[src/rtl/m2_port_arbiter.sv]
// Two-port req/gnt arbiter sharing the m2 scratchpad port between the input pipeline (port 0)
// and the CDF engine (port 1). Define ARB_STATS_EN to add per-port wait-cycle counters.
module m2_port_arbiter #(
  parameter int ADDR_W   = 16,
  parameter int WDATA_W  = 128,
  parameter int RDATA_W  = 36,
  parameter int RD_LAT   = 1,
  parameter int MAX_HOLD = 64
) (
  input  logic               clock,
  input  logic               rst_n,
  input  logic               req0,
  input  logic               req1,
  input  logic               lock0,
  input  logic               lock1,
  input  logic               rd_en0,
  input  logic               rd_en1,
  input  logic               we0,
  input  logic               we1,
  input  logic [ADDR_W-1:0]  raddr0,
  input  logic [ADDR_W-1:0]  raddr1,
  input  logic [ADDR_W-1:0]  waddr0,
  input  logic [ADDR_W-1:0]  waddr1,
  input  logic [WDATA_W-1:0] wdata0,
  input  logic [WDATA_W-1:0] wdata1,
  output logic               gnt0,
  output logic               gnt1,
  output logic               rvalid0,
  output logic               rvalid1,
  output logic [RDATA_W-1:0] m2_rdata_o,
  input  logic [RDATA_W-1:0] m2_rdata_i,
  output logic [ADDR_W-1:0]  m2_raddr,
  output logic [ADDR_W-1:0]  m2_waddr,
  output logic [WDATA_W-1:0] m2_wdata,
`ifdef ARB_STATS_EN
  output logic [15:0]        wait_cnt0,
  output logic [15:0]        wait_cnt1,
`endif
  output logic               m2_we
);

  localparam int HOLD_W = (MAX_HOLD > 1) ? $clog2(MAX_HOLD) : 1;
  localparam logic [HOLD_W-1:0] HOLD_MAX = HOLD_W'(MAX_HOLD - 1);

  typedef enum logic [1:0] {
    IDLE = 2'd0,
    OWN0 = 2'd1,
    OWN1 = 2'd2
  } state_t;

  state_t              state_q, state_d;
  logic                last_q, last_d;     // 1: port 1 was served last
  logic [HOLD_W-1:0]   hold_q, hold_d;
  logic                other_wait;
  logic [RD_LAT-1:0][1:0] tag_q;

  // NOTE: every variable assigned in always_comb gets a default first, so no path can infer a latch.
  always_comb begin
    state_d = state_q;
    last_d  = last_q;
    unique case (state_q)
      IDLE: begin
        if (req0 && req1)  state_d = last_q ? OWN0 : OWN1;
        else if (req0)     state_d = OWN0;
        else if (req1)     state_d = OWN1;
      end
      OWN0: begin
        if (!req0)                                      state_d = req1 ? OWN1 : IDLE;
        else if (req1 && (hold_q == HOLD_MAX) && !lock0) state_d = OWN1;
      end
      OWN1: begin
        if (!req1)                                      state_d = req0 ? OWN0 : IDLE;
        else if (req0 && (hold_q == HOLD_MAX) && !lock1) state_d = OWN0;
      end
      default: state_d = IDLE;
    endcase
    if ((state_q == OWN0) && (state_d != OWN0)) last_d = 1'b0;
    if ((state_q == OWN1) && (state_d != OWN1)) last_d = 1'b1;
  end

  assign other_wait = ((state_q == OWN0) && req1) || ((state_q == OWN1) && req0);

  // Hold counter measures how long the non-owner has been kept waiting under the current grant.
  always_comb begin
    hold_d = hold_q;
    if ((state_d != state_q) || !other_wait) hold_d = '0;
    else if (hold_q != HOLD_MAX)             hold_d = hold_q + 1'b1;
  end

  // NOTE: sequential state uses non-blocking assignments so every flop samples pre-edge values.
  always_ff @(posedge clock or negedge rst_n) begin
    if (!rst_n) begin
      state_q <= IDLE;
      last_q  <= 1'b1;
      hold_q  <= '0;
    end else begin
      state_q <= state_d;
      last_q  <= last_d;
      hold_q  <= hold_d;
    end
  end

  assign gnt0 = (state_q == OWN0);
  assign gnt1 = (state_q == OWN1);

  // Memory side follows the registered grant; a non-granted port's strobes are dropped.
  always_comb begin
    m2_raddr = '0;
    m2_waddr = '0;
    m2_wdata = '0;
    m2_we    = 1'b0;
    if (gnt0) begin
      m2_raddr = raddr0;
      m2_waddr = waddr0;
      m2_wdata = wdata0;
      m2_we    = we0;
    end else if (gnt1) begin
      m2_raddr = raddr1;
      m2_waddr = waddr1;
      m2_wdata = wdata1;
      m2_we    = we1;
    end
  end

  // NOTE: the read-tag pipe is reset (unlike a data RAM) so reads in flight at reset never return.
  always_ff @(posedge clock or negedge rst_n) begin
    if (!rst_n) begin
      tag_q <= '0;
    end else begin
      tag_q[0] <= {gnt1 & rd_en1, gnt0 & rd_en0};
      for (int i = 1; i < RD_LAT; i++) tag_q[i] <= tag_q[i-1];
    end
  end

  assign rvalid0    = tag_q[RD_LAT-1][0];
  assign rvalid1    = tag_q[RD_LAT-1][1];
  assign m2_rdata_o = m2_rdata_i;

`ifdef ARB_STATS_EN
  always_ff @(posedge clock or negedge rst_n) begin
    if (!rst_n) begin
      wait_cnt0 <= '0;
      wait_cnt1 <= '0;
    end else begin
      if (req0 && !gnt0 && (wait_cnt0 != 16'hFFFF)) wait_cnt0 <= wait_cnt0 + 16'd1;
      if (req1 && !gnt1 && (wait_cnt1 != 16'hFFFF)) wait_cnt1 <= wait_cnt1 + 16'd1;
    end
  end
`endif

endmodule

[config.mk]
export PLATFORM = asap7
export DESIGN_NAME = m2_port_arbiter
export DESIGN_NICKNAME = d
export VERILOG_FILES = /design/src/rtl/m2_port_arbiter.sv
export SDC_FILE = /design/constraint.sdc
export NUM_CORES = 1
export LEC_CHECK = 0
export BUFFER_PORTS_ARGS = -buffer_cell BUFx2_ASAP7_75t_R
export CAP_MARGIN = 20
export CORE_AREA = 1 1 18.2 18.4
export CORNER = TC
export CTS_CLUSTER_DIAMETER = 20
export DETAILED_ROUTE_END_ITERATION = 8
export DIE_AREA = 0 0 19.2 19.4
export SLEW_MARGIN = 30
export SYNTH_ARGS = -nofsm -noshare
export SYNTH_HDL_FRONTEND = slang
export SYNTH_SLANG_ARGS = --single-unit
export TNS_END_PERCENT = 10
[constraint.sdc]
# times in ps, capacitances in fF
create_clock -name clock -period 393 [get_ports clock]
set_input_delay 58.95 -clock clock [delete_from_list [all_inputs] [get_ports clock]]
set_output_delay 58.95 -clock clock [all_outputs]
set_load 5 [all_outputs]
==> reports/qor.txt, run 1 <==
post-synth top area share: 59.2%
GRT Overall Usage: 6.80%
HP Class: input pin to asynchronous set/reset pin
Register Area: 4.17 sq um
die area: 372 sq um
H-tree depth: 1
# DRC: 0
Layout area overhead: 102%
Hold Worst Slack: 10.7 ps
reg2reg end: hold_q[1]
fmax: 2470 MHz
dpl ws: 57.4 ps
DPL Wire Length: 2.02 mm
commonest cells after routing, fill and taps aside: 495 x BUFx2, 156 x AO22x1, 11 x DFFASRHQNx1, 11 x TIEHIx1, 8 x INVx1
first drt pass iteration count: 2
# Max-Cap Violations: 0
Final Hold Vio Count: 0
crit path time final: 404 ps
Filler cells: 1337
Tcrit/Tclk final: 103%
DIE HEIGHT: 19.4 microns
synth top area cells: AO22x1 59%, BUFx2 15%, DFFASRHQNx1 12%
Reg clk slew, reported paths: 15 ps
measured slew at the worst slew-check pin: 187 ps
Final #Nets: 1109
total number of yosys warnings: 1
Rel. slew slack: 41.5%
worst vdd ir: 0.00216 V
NetSw: 0.652 mW
register area share after synthesis: 11.7%
Comb power frac: 93.7%
number of setup violations in the final report: 38
WL/cell: 2.63 microns
Port-buffer cells: 494
worst skew pair latency: 47 ps
root buf cell: BUFx4
num ports: 567
share of layout cells above drive strength 1: 70.6%
Seq cells post-synth: 11
critical path endpoint category: output port
post-synth top area cell: AO22x1
Power per Cell Area: 15000 nW/um^2
core area: 297 sq um
synth unique cells: 22
sequential share of power: 3.8%
crit path DAT: 345 ps
pin count of the biggest net entering global routing: 93
unrepaired setup endpoints after global routing: yes
clk buf depth: 2
Clk network pwr share: 2.5%
Power, Total: 1.08 mW
CTS Buf Count: 3
Post-Syn Area: 35.7 sq um
Multi-input gate area: 25.7 sq um
static leakage: 57.1 nW
Final Max Slew Viols: 0
diode count: 0
Iter 0 DRT Violations: 48
Synth Instances: 300
vias per inst: 6.50
final setup margin: -11.2 ps
Post-Route WL: 2.29 mm
syn_area_per_cell: 0.119 sq um
Overflow after GRT: 0
DR vias: 5659
FF-to-FF setup slack: 85 ps
CTS tree: done
reg2reg path depth: 5
status: finished, violations left
Max FO, Critical Path: 92
Final Skew: 1.89 ps
vias in the first global route: 5251
Required @ worst endpoint: 334 ps
row count: 64
failing checks: negative setup slack
global-route wire length before repair: 3.18 mm
CP Class: flip-flop to output port
commonest non-fill, non-tap cell in the layout: BUFx2
Initial Utilization: 12.0%
Die Wd: 19.2 microns
CP Launch Type: flip-flop
Routed Antenna Nets: 0
GPL Wtd Cong: 0.687
worst r2r src: hold_q[2]
Int Pwr: 0.429 mW
sw frac: 60.3%
clk sinks: 11
## Yosys cell counts
cell type and number:
OR5x1 1, OAI21x1 2, BUFx6f 1, BUFx2 73
AND2x2 5, AND3x1 6, NAND2x1 7, DFFASRHQNx1 11
OR2x2 2, OA21x2 3, OR4x1 2, INVx1 8
NOR2x1 3, AOI211x1 1, NAND3x1 2, OR3x1 5
NOR3x1 1, TIEHIx1 1, OA211x2 3, AOI21x1 1
AO22x1 161, AO21x1 1
## state kept, by name (all words and copies together) (netlist names)
name     count
hold_q       6
last_q       1
state_q      2
tag_q        2
## power by group through the flow
stage,combinational [mW],sequential [mW],clock [mW]
floorplan,0.703,0.0402,0
global placement,1.00,0.0435,0
detailed placement,1.00,0.0437,0
CTS,1.01,0.0432,0.0274
global route,1.05,0.0416,0.0283
finish,1.01,0.0410,0.0265
## critical path: stages (launching register included)
cell and delay (ps):
DFFASRHQNx1 70, INVx1 23, AND2x2 29, BUFx10 28, AO22x2 59, BUFx2 30
## per-layer routing
| layer | up-vias | GRT usage [%] | routed length (microns) |
|---|---|---|---|
| M1 | 2047 | - | - |
| M3 | 695 | 10.6 | 775 |
| M4 | 309 | 6.07 | 519 |
| M6 | 0 | 0.604 | 17 |
| M2 | 2582 | 12.8 | 690 |
| M5 | 26 | 4.39 | 283 |
| M7 | - | 0 | 0 |
## layout make-up
type / instances / share of cell area, %
inverter: 8 / 0.487
multi-input combinational: 206 / 35.8
clock buffer: 4 / 0.527
tap: 128 / 5.19
tie: 11 / 0.669
timing repair buffer: 502 / 51.6
sequential: 11 / 5.80
## worst max path at each step
stage / from / end / slack (ps)
after global routing: state_q[0] / m2_wdata[50] / -4
after CTS: state_q[0] / m2_wdata[54] / 3
final: state_q[1] / m2_raddr[7] / -11
after global placement: state_q[0] / m2_wdata[17] / 62
after floorplan: hold_q[2] / hold_q[1] / 80
after detailed placement: state_q[0] / m2_wdata[54] / 57
## cell families after synthesis
group / after synthesis / synth area share [%]
buffers and inverters: 82 / 16.3
DFF: 11 / 11.7
and+or+nand+nor: 34 / 9.11
AOI/OAI and AO/OA: 172 / 62.8
other: 1 / 0.123
## timing repair
item / CTS / global route
resized for setup: 0 / 5
endpoints found under the setup margin: 0 / 108
hold buffers: 0 / 0
setup buffers: 0 / 3
## stage by stage
step / TNS (ps) / utilization (%) / cells / instance area, sq um
CTS: 0 / 24.1 / 867 / 71.6
detailed placement: 0 / 24.0 / 863 / 71.2
global route: -29.3 / 24.2 / 870 / 71.9
floorplan: 0 / - / 310 / 36.1
global placement: 0 / 24.0 / 863 / 71.2
finish: -274 / 24.2 / 870 / 71.9
Note: power is estimated with default switching activity, not from simulation.
==> inputs of run 2 (changes only) <==
CELL_PAD_IN_SITES_DETAIL_PLACEMENT = 1   (was default)
CELL_PAD_IN_SITES_GLOBAL_PLACEMENT = 2   (was default)
CORE_AREA = default   (was 1 1 18.2 18.4)
CORE_UTILIZATION = 11   (was default)
DIE_AREA = default   (was 0 0 19.2 19.4)
PLACE_DENSITY_LB_ADDON = 0.1   (was default)
==> reports/qor.txt, run 2 (synthesis results as in run 1) <==
Crit-path slowest cell: DFFASRHQNx1 (unchanged)
CP max stage delay: 75 ps (was 70 ps)
Util after Layout: 23.0% (was 24.2%)
Post-Route WL: 2.86 mm (was 2.29 mm)
Reg clk slew, reported paths: 17 ps (was 15 ps)
fmax: 2610 MHz (was 2470 MHz)
num ports: 567 (unchanged)
Max FO, Critical Path: 63 (was 92)
final setup margin: 9.42 ps (was -11.2 ps)
CP Class: flip-flop to output port (unchanged)
diode count: 0 (unchanged)
max FFs per register: 6 (unchanged)
Clk network pwr share: 2.4% (was 2.5%)
FF-to-FF setup slack: 61 ps (was 85 ps)
Final Max Slew Viols: 0 (unchanged)
global-route wire length before repair: 3.88 mm (was 3.18 mm)
Hold Worst Slack: 10.8 ps (was 10.7 ps)
crit path DAT: 325 ps (was 345 ps)
Rel. slew slack: 65.8% (was 41.5%)
vias in the first global route: 5632 (was 5251)
H-tree depth: 1 (unchanged)
measured slew at the worst slew-check pin: 109 ps (was 187 ps)
core area: 320 sq um (was 297 sq um)
M2 WL: 836 microns (was 690 microns)
pin count of the biggest net entering global routing: 109 (was 93)
Final Hold Vio Count: 0 (unchanged)
worst vdd ir: 0.00181 V (was 0.00216 V)
Routed Antenna Nets: 0 (unchanged)
DR vias: 5746 (was 5659)
Final Instance Area: 73.6 sq um (was 71.9 sq um)
vias per inst: 6.54 (was 6.50)
sw frac: 59.2% (was 60.3%)
Int Pwr: 0.467 mW (was 0.429 mW)
worst skew pair latency: 48 ps (was 47 ps)
status: completed (was finished, violations left)
delay-heaviest family, CP: buffers and inverters (unchanged)
GPL Wtd Cong: 0.638 (was 0.687)
Die Wd: 20.0 microns (was 19.2 microns)
Comb power frac: 94.0% (was 93.7%)
first drt pass iteration count: 4 (was 2)
Port-buffer cells: 494 (unchanged)
Largest Register: hold_q (unchanged)
sequential share of power: 3.6% (was 3.8%)
Iter 0 DRT Violations: 51 (was 48)
GRT Overall Usage: 8.04% (was 6.80%)
Required @ worst endpoint: 334 ps (about the same)
CTS tree: done (unchanged)
Layout area overhead: 106% (was 102%)
crit path time final: 384 ps (was 404 ps)
commonest cells after routing, fill and taps aside: 495 x BUFx2, 149 x AO22x1, 12 x AO22x2 (was 495 x BUFx2, 156 x AO22x1, 11 x DFFASRHQNx1, 11 x TIEHIx1, 8 x INVx1)
# DRC: 0 (unchanged)
WL/cell: 3.25 microns (was 2.63 microns)
row count: 66 (was 64)
NetSw: 0.678 mW (was 0.652 mW)
DPL Wire Length: 2.47 mm (was 2.02 mm)
Critical Path, Cell by Cell: BUFx3, AND2x2, BUFx12f, AO22x1, BUFx2 (was INVx1, AND2x2, BUFx10, AO22x2, BUFx2)
HP Class: input pin to asynchronous set/reset pin (unchanged)
clk buf depth: 2 (unchanged)
number of setup violations in the final report: 0 (was 38)
static leakage: 60.5 nW (was 57.1 nW)
worst path bufs/invs: 3 (unchanged)
dpl ws: 63.3 ps (was 57.4 ps)
root buf cell: BUFx4 (unchanged)
critical path endpoint category: output port (unchanged)
Initial Utilization: 11.1% (was 12.0%)
Final Skew: 1.97 ps (was 1.89 ps)
CP Launch Type: flip-flop (unchanged)
share of layout cells above drive strength 1: 71.9% (was 70.6%)
Tcrit/Tclk final: 97.6% (was 103%)
Power per Cell Area: 15500 nW/um^2 (was 15000 nW/um^2)
Non-Filler Instances: 879 (was 870)
Overflow after GRT: 0 (unchanged)
clk sinks: 11 (unchanged)
biggest regs: hold_q: 6 flops, state_q: 2 flops, tag_q: 2 flops (unchanged)
DIE HEIGHT: 20.0 microns (was 19.4 microns)
# Max-Cap Violations: 0 (unchanged)
die area: 400 sq um (was 372 sq um)
M3 routed WL: 1.03 mm (was 775 microns)
M4 WL: 497 microns (was 519 microns)
commonest non-fill, non-tap cell in the layout: BUFx2 (unchanged)
Final #Nets: 1114 (was 1109)
CTS Buf Count: 3 (unchanged)
placed cell area: 71.4 sq um (was 71.2 sq um)
placed cells: 869 (was 863)
Filler cells: 1828 (was 1337)
==> run 2: routing by layer <==
| layer | global-route usage [%] | vias to the layer above | share of wire [%] |
|---|---|---|---|
| M1 | - | 2057 | - |
| M2 | 13.2 | 2650 | 29 |
| M3 | 13.0 | 652 | 36 |
| M4 | 6.70 | 351 | 17 |
| M5 | 7.45 | 30 | 17 |
| M6 | 0.484 | 6 | 0.56 |
| M7 | 0 | - | 0 |
==> run 2: worst register-to-register path, delay by kind of cell, from the launching register on <==
family,cells,stage delay [ps]
AND/OR/NAND/NOR,2,130
AO/OA/AOI/OAI,3,121
flip-flops,1,76
==> run 2: final timing paths <==
path,start,endpoint,depth (start not counted)
worst max register to register,hold_q[2],hold_q[1],5
worst min register to register,state_q[0],tag_q[0],2
worst min-delay path,rst_n,hold_q[4],1
min in group clock,rd_en1,tag_q[1],2
worst max-delay path,state_q[1],m2_wdata[17],5
max in group asynchronous,rst_n,last_q,1
==> run 2: final cells by class <==
cell class | count | area, sq um | area share (%)
Clock buffer | 4 | 0.379 | 0.515
Inverter | 8 | 0.365 | 0.495
Tie cell | 11 | 0.481 | 0.653
Sequential cell | 11 | 4.17 | 5.66
Timing Repair Buffer | 507 | 38.6 | 52.4
Multi-Input combinational cell | 206 | 25.8 | 35.1
Tap cell | 132 | 3.85 | 5.23
==> run 2: repair_timing <==
item	CTS	global route
gates resized for setup	0	16
endpoints found under the hold margin	0	0
setup buffers	0	2
setup endpoints to repair	0	75
hold buffers	0	0
==> run 2: power groups by stage <==
stage | clock network (mW) | logic (mW) | registers, mW
global placement | 0 | 1.03 | 0.0416
detailed placement | 0 | 1.03 | 0.0419
global route | 0.0294 | 1.12 | 0.0418
CTS | 0.0286 | 1.03 | 0.0412
floorplan | 0 | 0.703 | 0.0402
finish | 0.0276 | 1.08 | 0.0411
==> run 2: metrics by stage <==
| stage | power (mW) | setup TNS, ps |
|---|---|---|
| 2_1_floorplan | 0.743 | 0 |
| 3_3_place_gp | 1.07 | 0 |
| 3_5_place_dp | 1.07 | 0 |
| 4_1_cts | 1.10 | 0 |
| 5_1_grt | 1.19 | -4.02 |
| 6_report | 1.14 | 0 |
==> inputs of run 3 (changes only) <==
PLACE_DENSITY = 0.89   (was default)
PLACE_DENSITY_LB_ADDON = default   (was 0.1)
==> reports/qor.txt, run 3 (synthesis results as in run 1) <==
DIE HEIGHT: 20.0 microns (unchanged)
crit path time final: 387 ps (was 384 ps)
Final #Nets: 1111 (was 1114)
GRT Overall Usage: 6.60% (was 8.04%)
CTS tree: done (unchanged)
share of layout cells above drive strength 1: 72.6% (was 71.9%)
GPL Wtd Cong: 0.602 (was 0.638)
vias per inst: 6.58 (was 6.54)
CP Launch Type: flip-flop (unchanged)
Reg clk slew, reported paths: 15 ps (was 17 ps)
Tcrit/Tclk final: 98.5% (was 97.6%)
DPL Wire Length: 2.06 mm (was 2.47 mm)
Port-buffer cells: 494 (unchanged)
Rel. slew slack: 37.5% (was 65.8%)
Layout area overhead: 104% (was 106%)
root buf cell: BUFx4 (unchanged)
M3 GRT Util: 11.0% (was 13.0%)
measured slew at the worst slew-check pin: 200 ps (was 109 ps)
grt peak-use layer: M2 (unchanged)
WL/cell: 2.70 microns (was 3.25 microns)
Initial Utilization: 11.1% (unchanged)
M4 WL: 422 microns (was 497 microns)
static leakage: 58.5 nW (was 60.5 nW)
CP Class: flip-flop to output port (unchanged)
worst vdd ir: 0.00228 V (was 0.00181 V)
clk sinks: 11 (unchanged)
HP Class: input pin to asynchronous set/reset pin (unchanged)
global-route wire length before repair: 3.37 mm (was 3.88 mm)
unrepaired setup endpoints after global routing: no
Final Hold Vio Count: 0 (unchanged)
commonest non-fill, non-tap cell in the layout: BUFx2 (unchanged)
Largest Register: hold_q (unchanged)
critical path endpoint category: output port (unchanged)
Util after Layout: 22.7% (was 23.0%)
Routed Antenna Nets: 0 (unchanged)
Fin Setup TNS: 0 ps (unchanged)
Die Wd: 20.0 microns (unchanged)
GR Util M2: 12.5% (was 13.2%)
Post-Route WL: 2.36 mm (was 2.86 mm)
max FFs per register: 6 (unchanged)
Final Skew: 1.55 ps (was 1.97 ps)
clk buf depth: 2 (unchanged)
Filler cells: 1779 (was 1828)
status: completed (unchanged)
M3 routed WL: 883 microns (was 1.03 mm)
number of setup violations in the final report: 0 (unchanged)
vias in the first global route: 5512 (was 5632)
crit path DAT: 328 ps (was 325 ps)
Final Max Slew Viols: 0 (unchanged)
fmax: 2580 MHz (was 2610 MHz)
die area: 400 sq um (unchanged)
commonest cells after routing, fill and taps aside: 495 x BUFx2, 142 x AO22x1, 19 x AO22x2 (was 495 x BUFx2, 149 x AO22x1, 12 x AO22x2)
hold_buf cts: 0 (unchanged)
first drt pass iteration count: 4 (unchanged)
Required @ worst endpoint: 334 ps (about the same)
num ports: 567 (unchanged)
DR vias: 5760 (was 5746)
biggest regs: hold_q: 6 flops, state_q: 2 flops, tag_q: 2 flops (unchanged)
Overflow after GRT: 0 (unchanged)
H-tree depth: 1 (unchanged)
row count: 66 (unchanged)
Final Instance Area: 72.6 sq um (was 73.6 sq um)
M4 Use GR: 5.07% (was 6.70%)
pin count of the biggest net entering global routing: 88 (was 109)
Iter 0 DRT Violations: 83 (was 51)
CTS Buf Count: 3 (unchanged)
worst skew pair latency: 47 ps (was 48 ps)
# DRC: 0 (unchanged)
core area: 320 sq um (unchanged)
M2 WL: 745 microns (was 836 microns)
placed cell area: 71.5 sq um (was 71.4 sq um)
Power per Cell Area: 15200 nW/um^2 (was 15500 nW/um^2)
FF-to-FF setup slack: 61 ps (about the same)
# Max-Cap Violations: 0 (unchanged)
Max FO, Critical Path: 76 (was 63)
Power, Total: 1.10 mW (was 1.14 mW)
diode count: 0 (unchanged)
==> run 3: what timing repair did <==
action	in CTS	in global routing
setup buffers	0	5
gates resized for setup	0	20
hold endpoints to repair	0	0
endpoints found under the setup margin	0	114
==> run 3: final timing paths <==
kind	to	startpoint	cells after the start
min in group clock	tag_q[1]	rd_en1	2
setup reg to reg	hold_q[1]	hold_q[2]	5
hold reg to reg	hold_q[3]	hold_q[3]	2
hold / removal	tag_q[0]	rst_n	1
max in group asynchronous	last_q	rst_n	1
setup / recovery	m2_waddr[0]	state_q[1]	5
==> run 3: layout make-up <==
| type | instances | area [sq um] | area share, % |
|---|---|---|---|
| timing repair buffer | 504 | 37.4 | 51.5 |
| sequential | 11 | 4.17 | 5.74 |
| clock buffer | 4 | 0.379 | 0.522 |
| inverter | 8 | 0.350 | 0.482 |
| multi-input combinational | 206 | 26.0 | 35.8 |
| tap | 132 | 3.85 | 5.30 |
| tie | 11 | 0.481 | 0.663 |
==> run 3: worst max-delay path: stages (launching register included) <==
cell         delay (ps)
DFFASRHQNx1          70
INVx1                25
AND2x4               35
BUFx24               33
AO22x1               51
BUFx2                29
==> run 3: report_power, final <==
| group | switching, mW | internal [mW] |
|---|---|---|
| Sequential | 0.00682 | 0.0338 |
| Clock | 0.0108 | 0.0162 |
| Combinational | 0.640 | 0.395 |
| Total | 0.657 | 0.445 |
==> run 3: metrics by stage <==
stage	hold slack, ps	worst slack (ps)	std cells
final	10.7	6.03	876
after global routing	11.5	1.19	876
after CTS	11.4	4.71	871
after detailed placement	63.8	58.2	867
after global placement	63.1	62.8	867
after floorplan	32.3	80.4	310
==> run 3: per-layer routing <==
metal	part of all wire [%]	vias to the layer above
M7	0	-
M6	1.9	0
M5	11	44
M4	18	280
M3	37	634
M2	32	2751
M1	-	2051
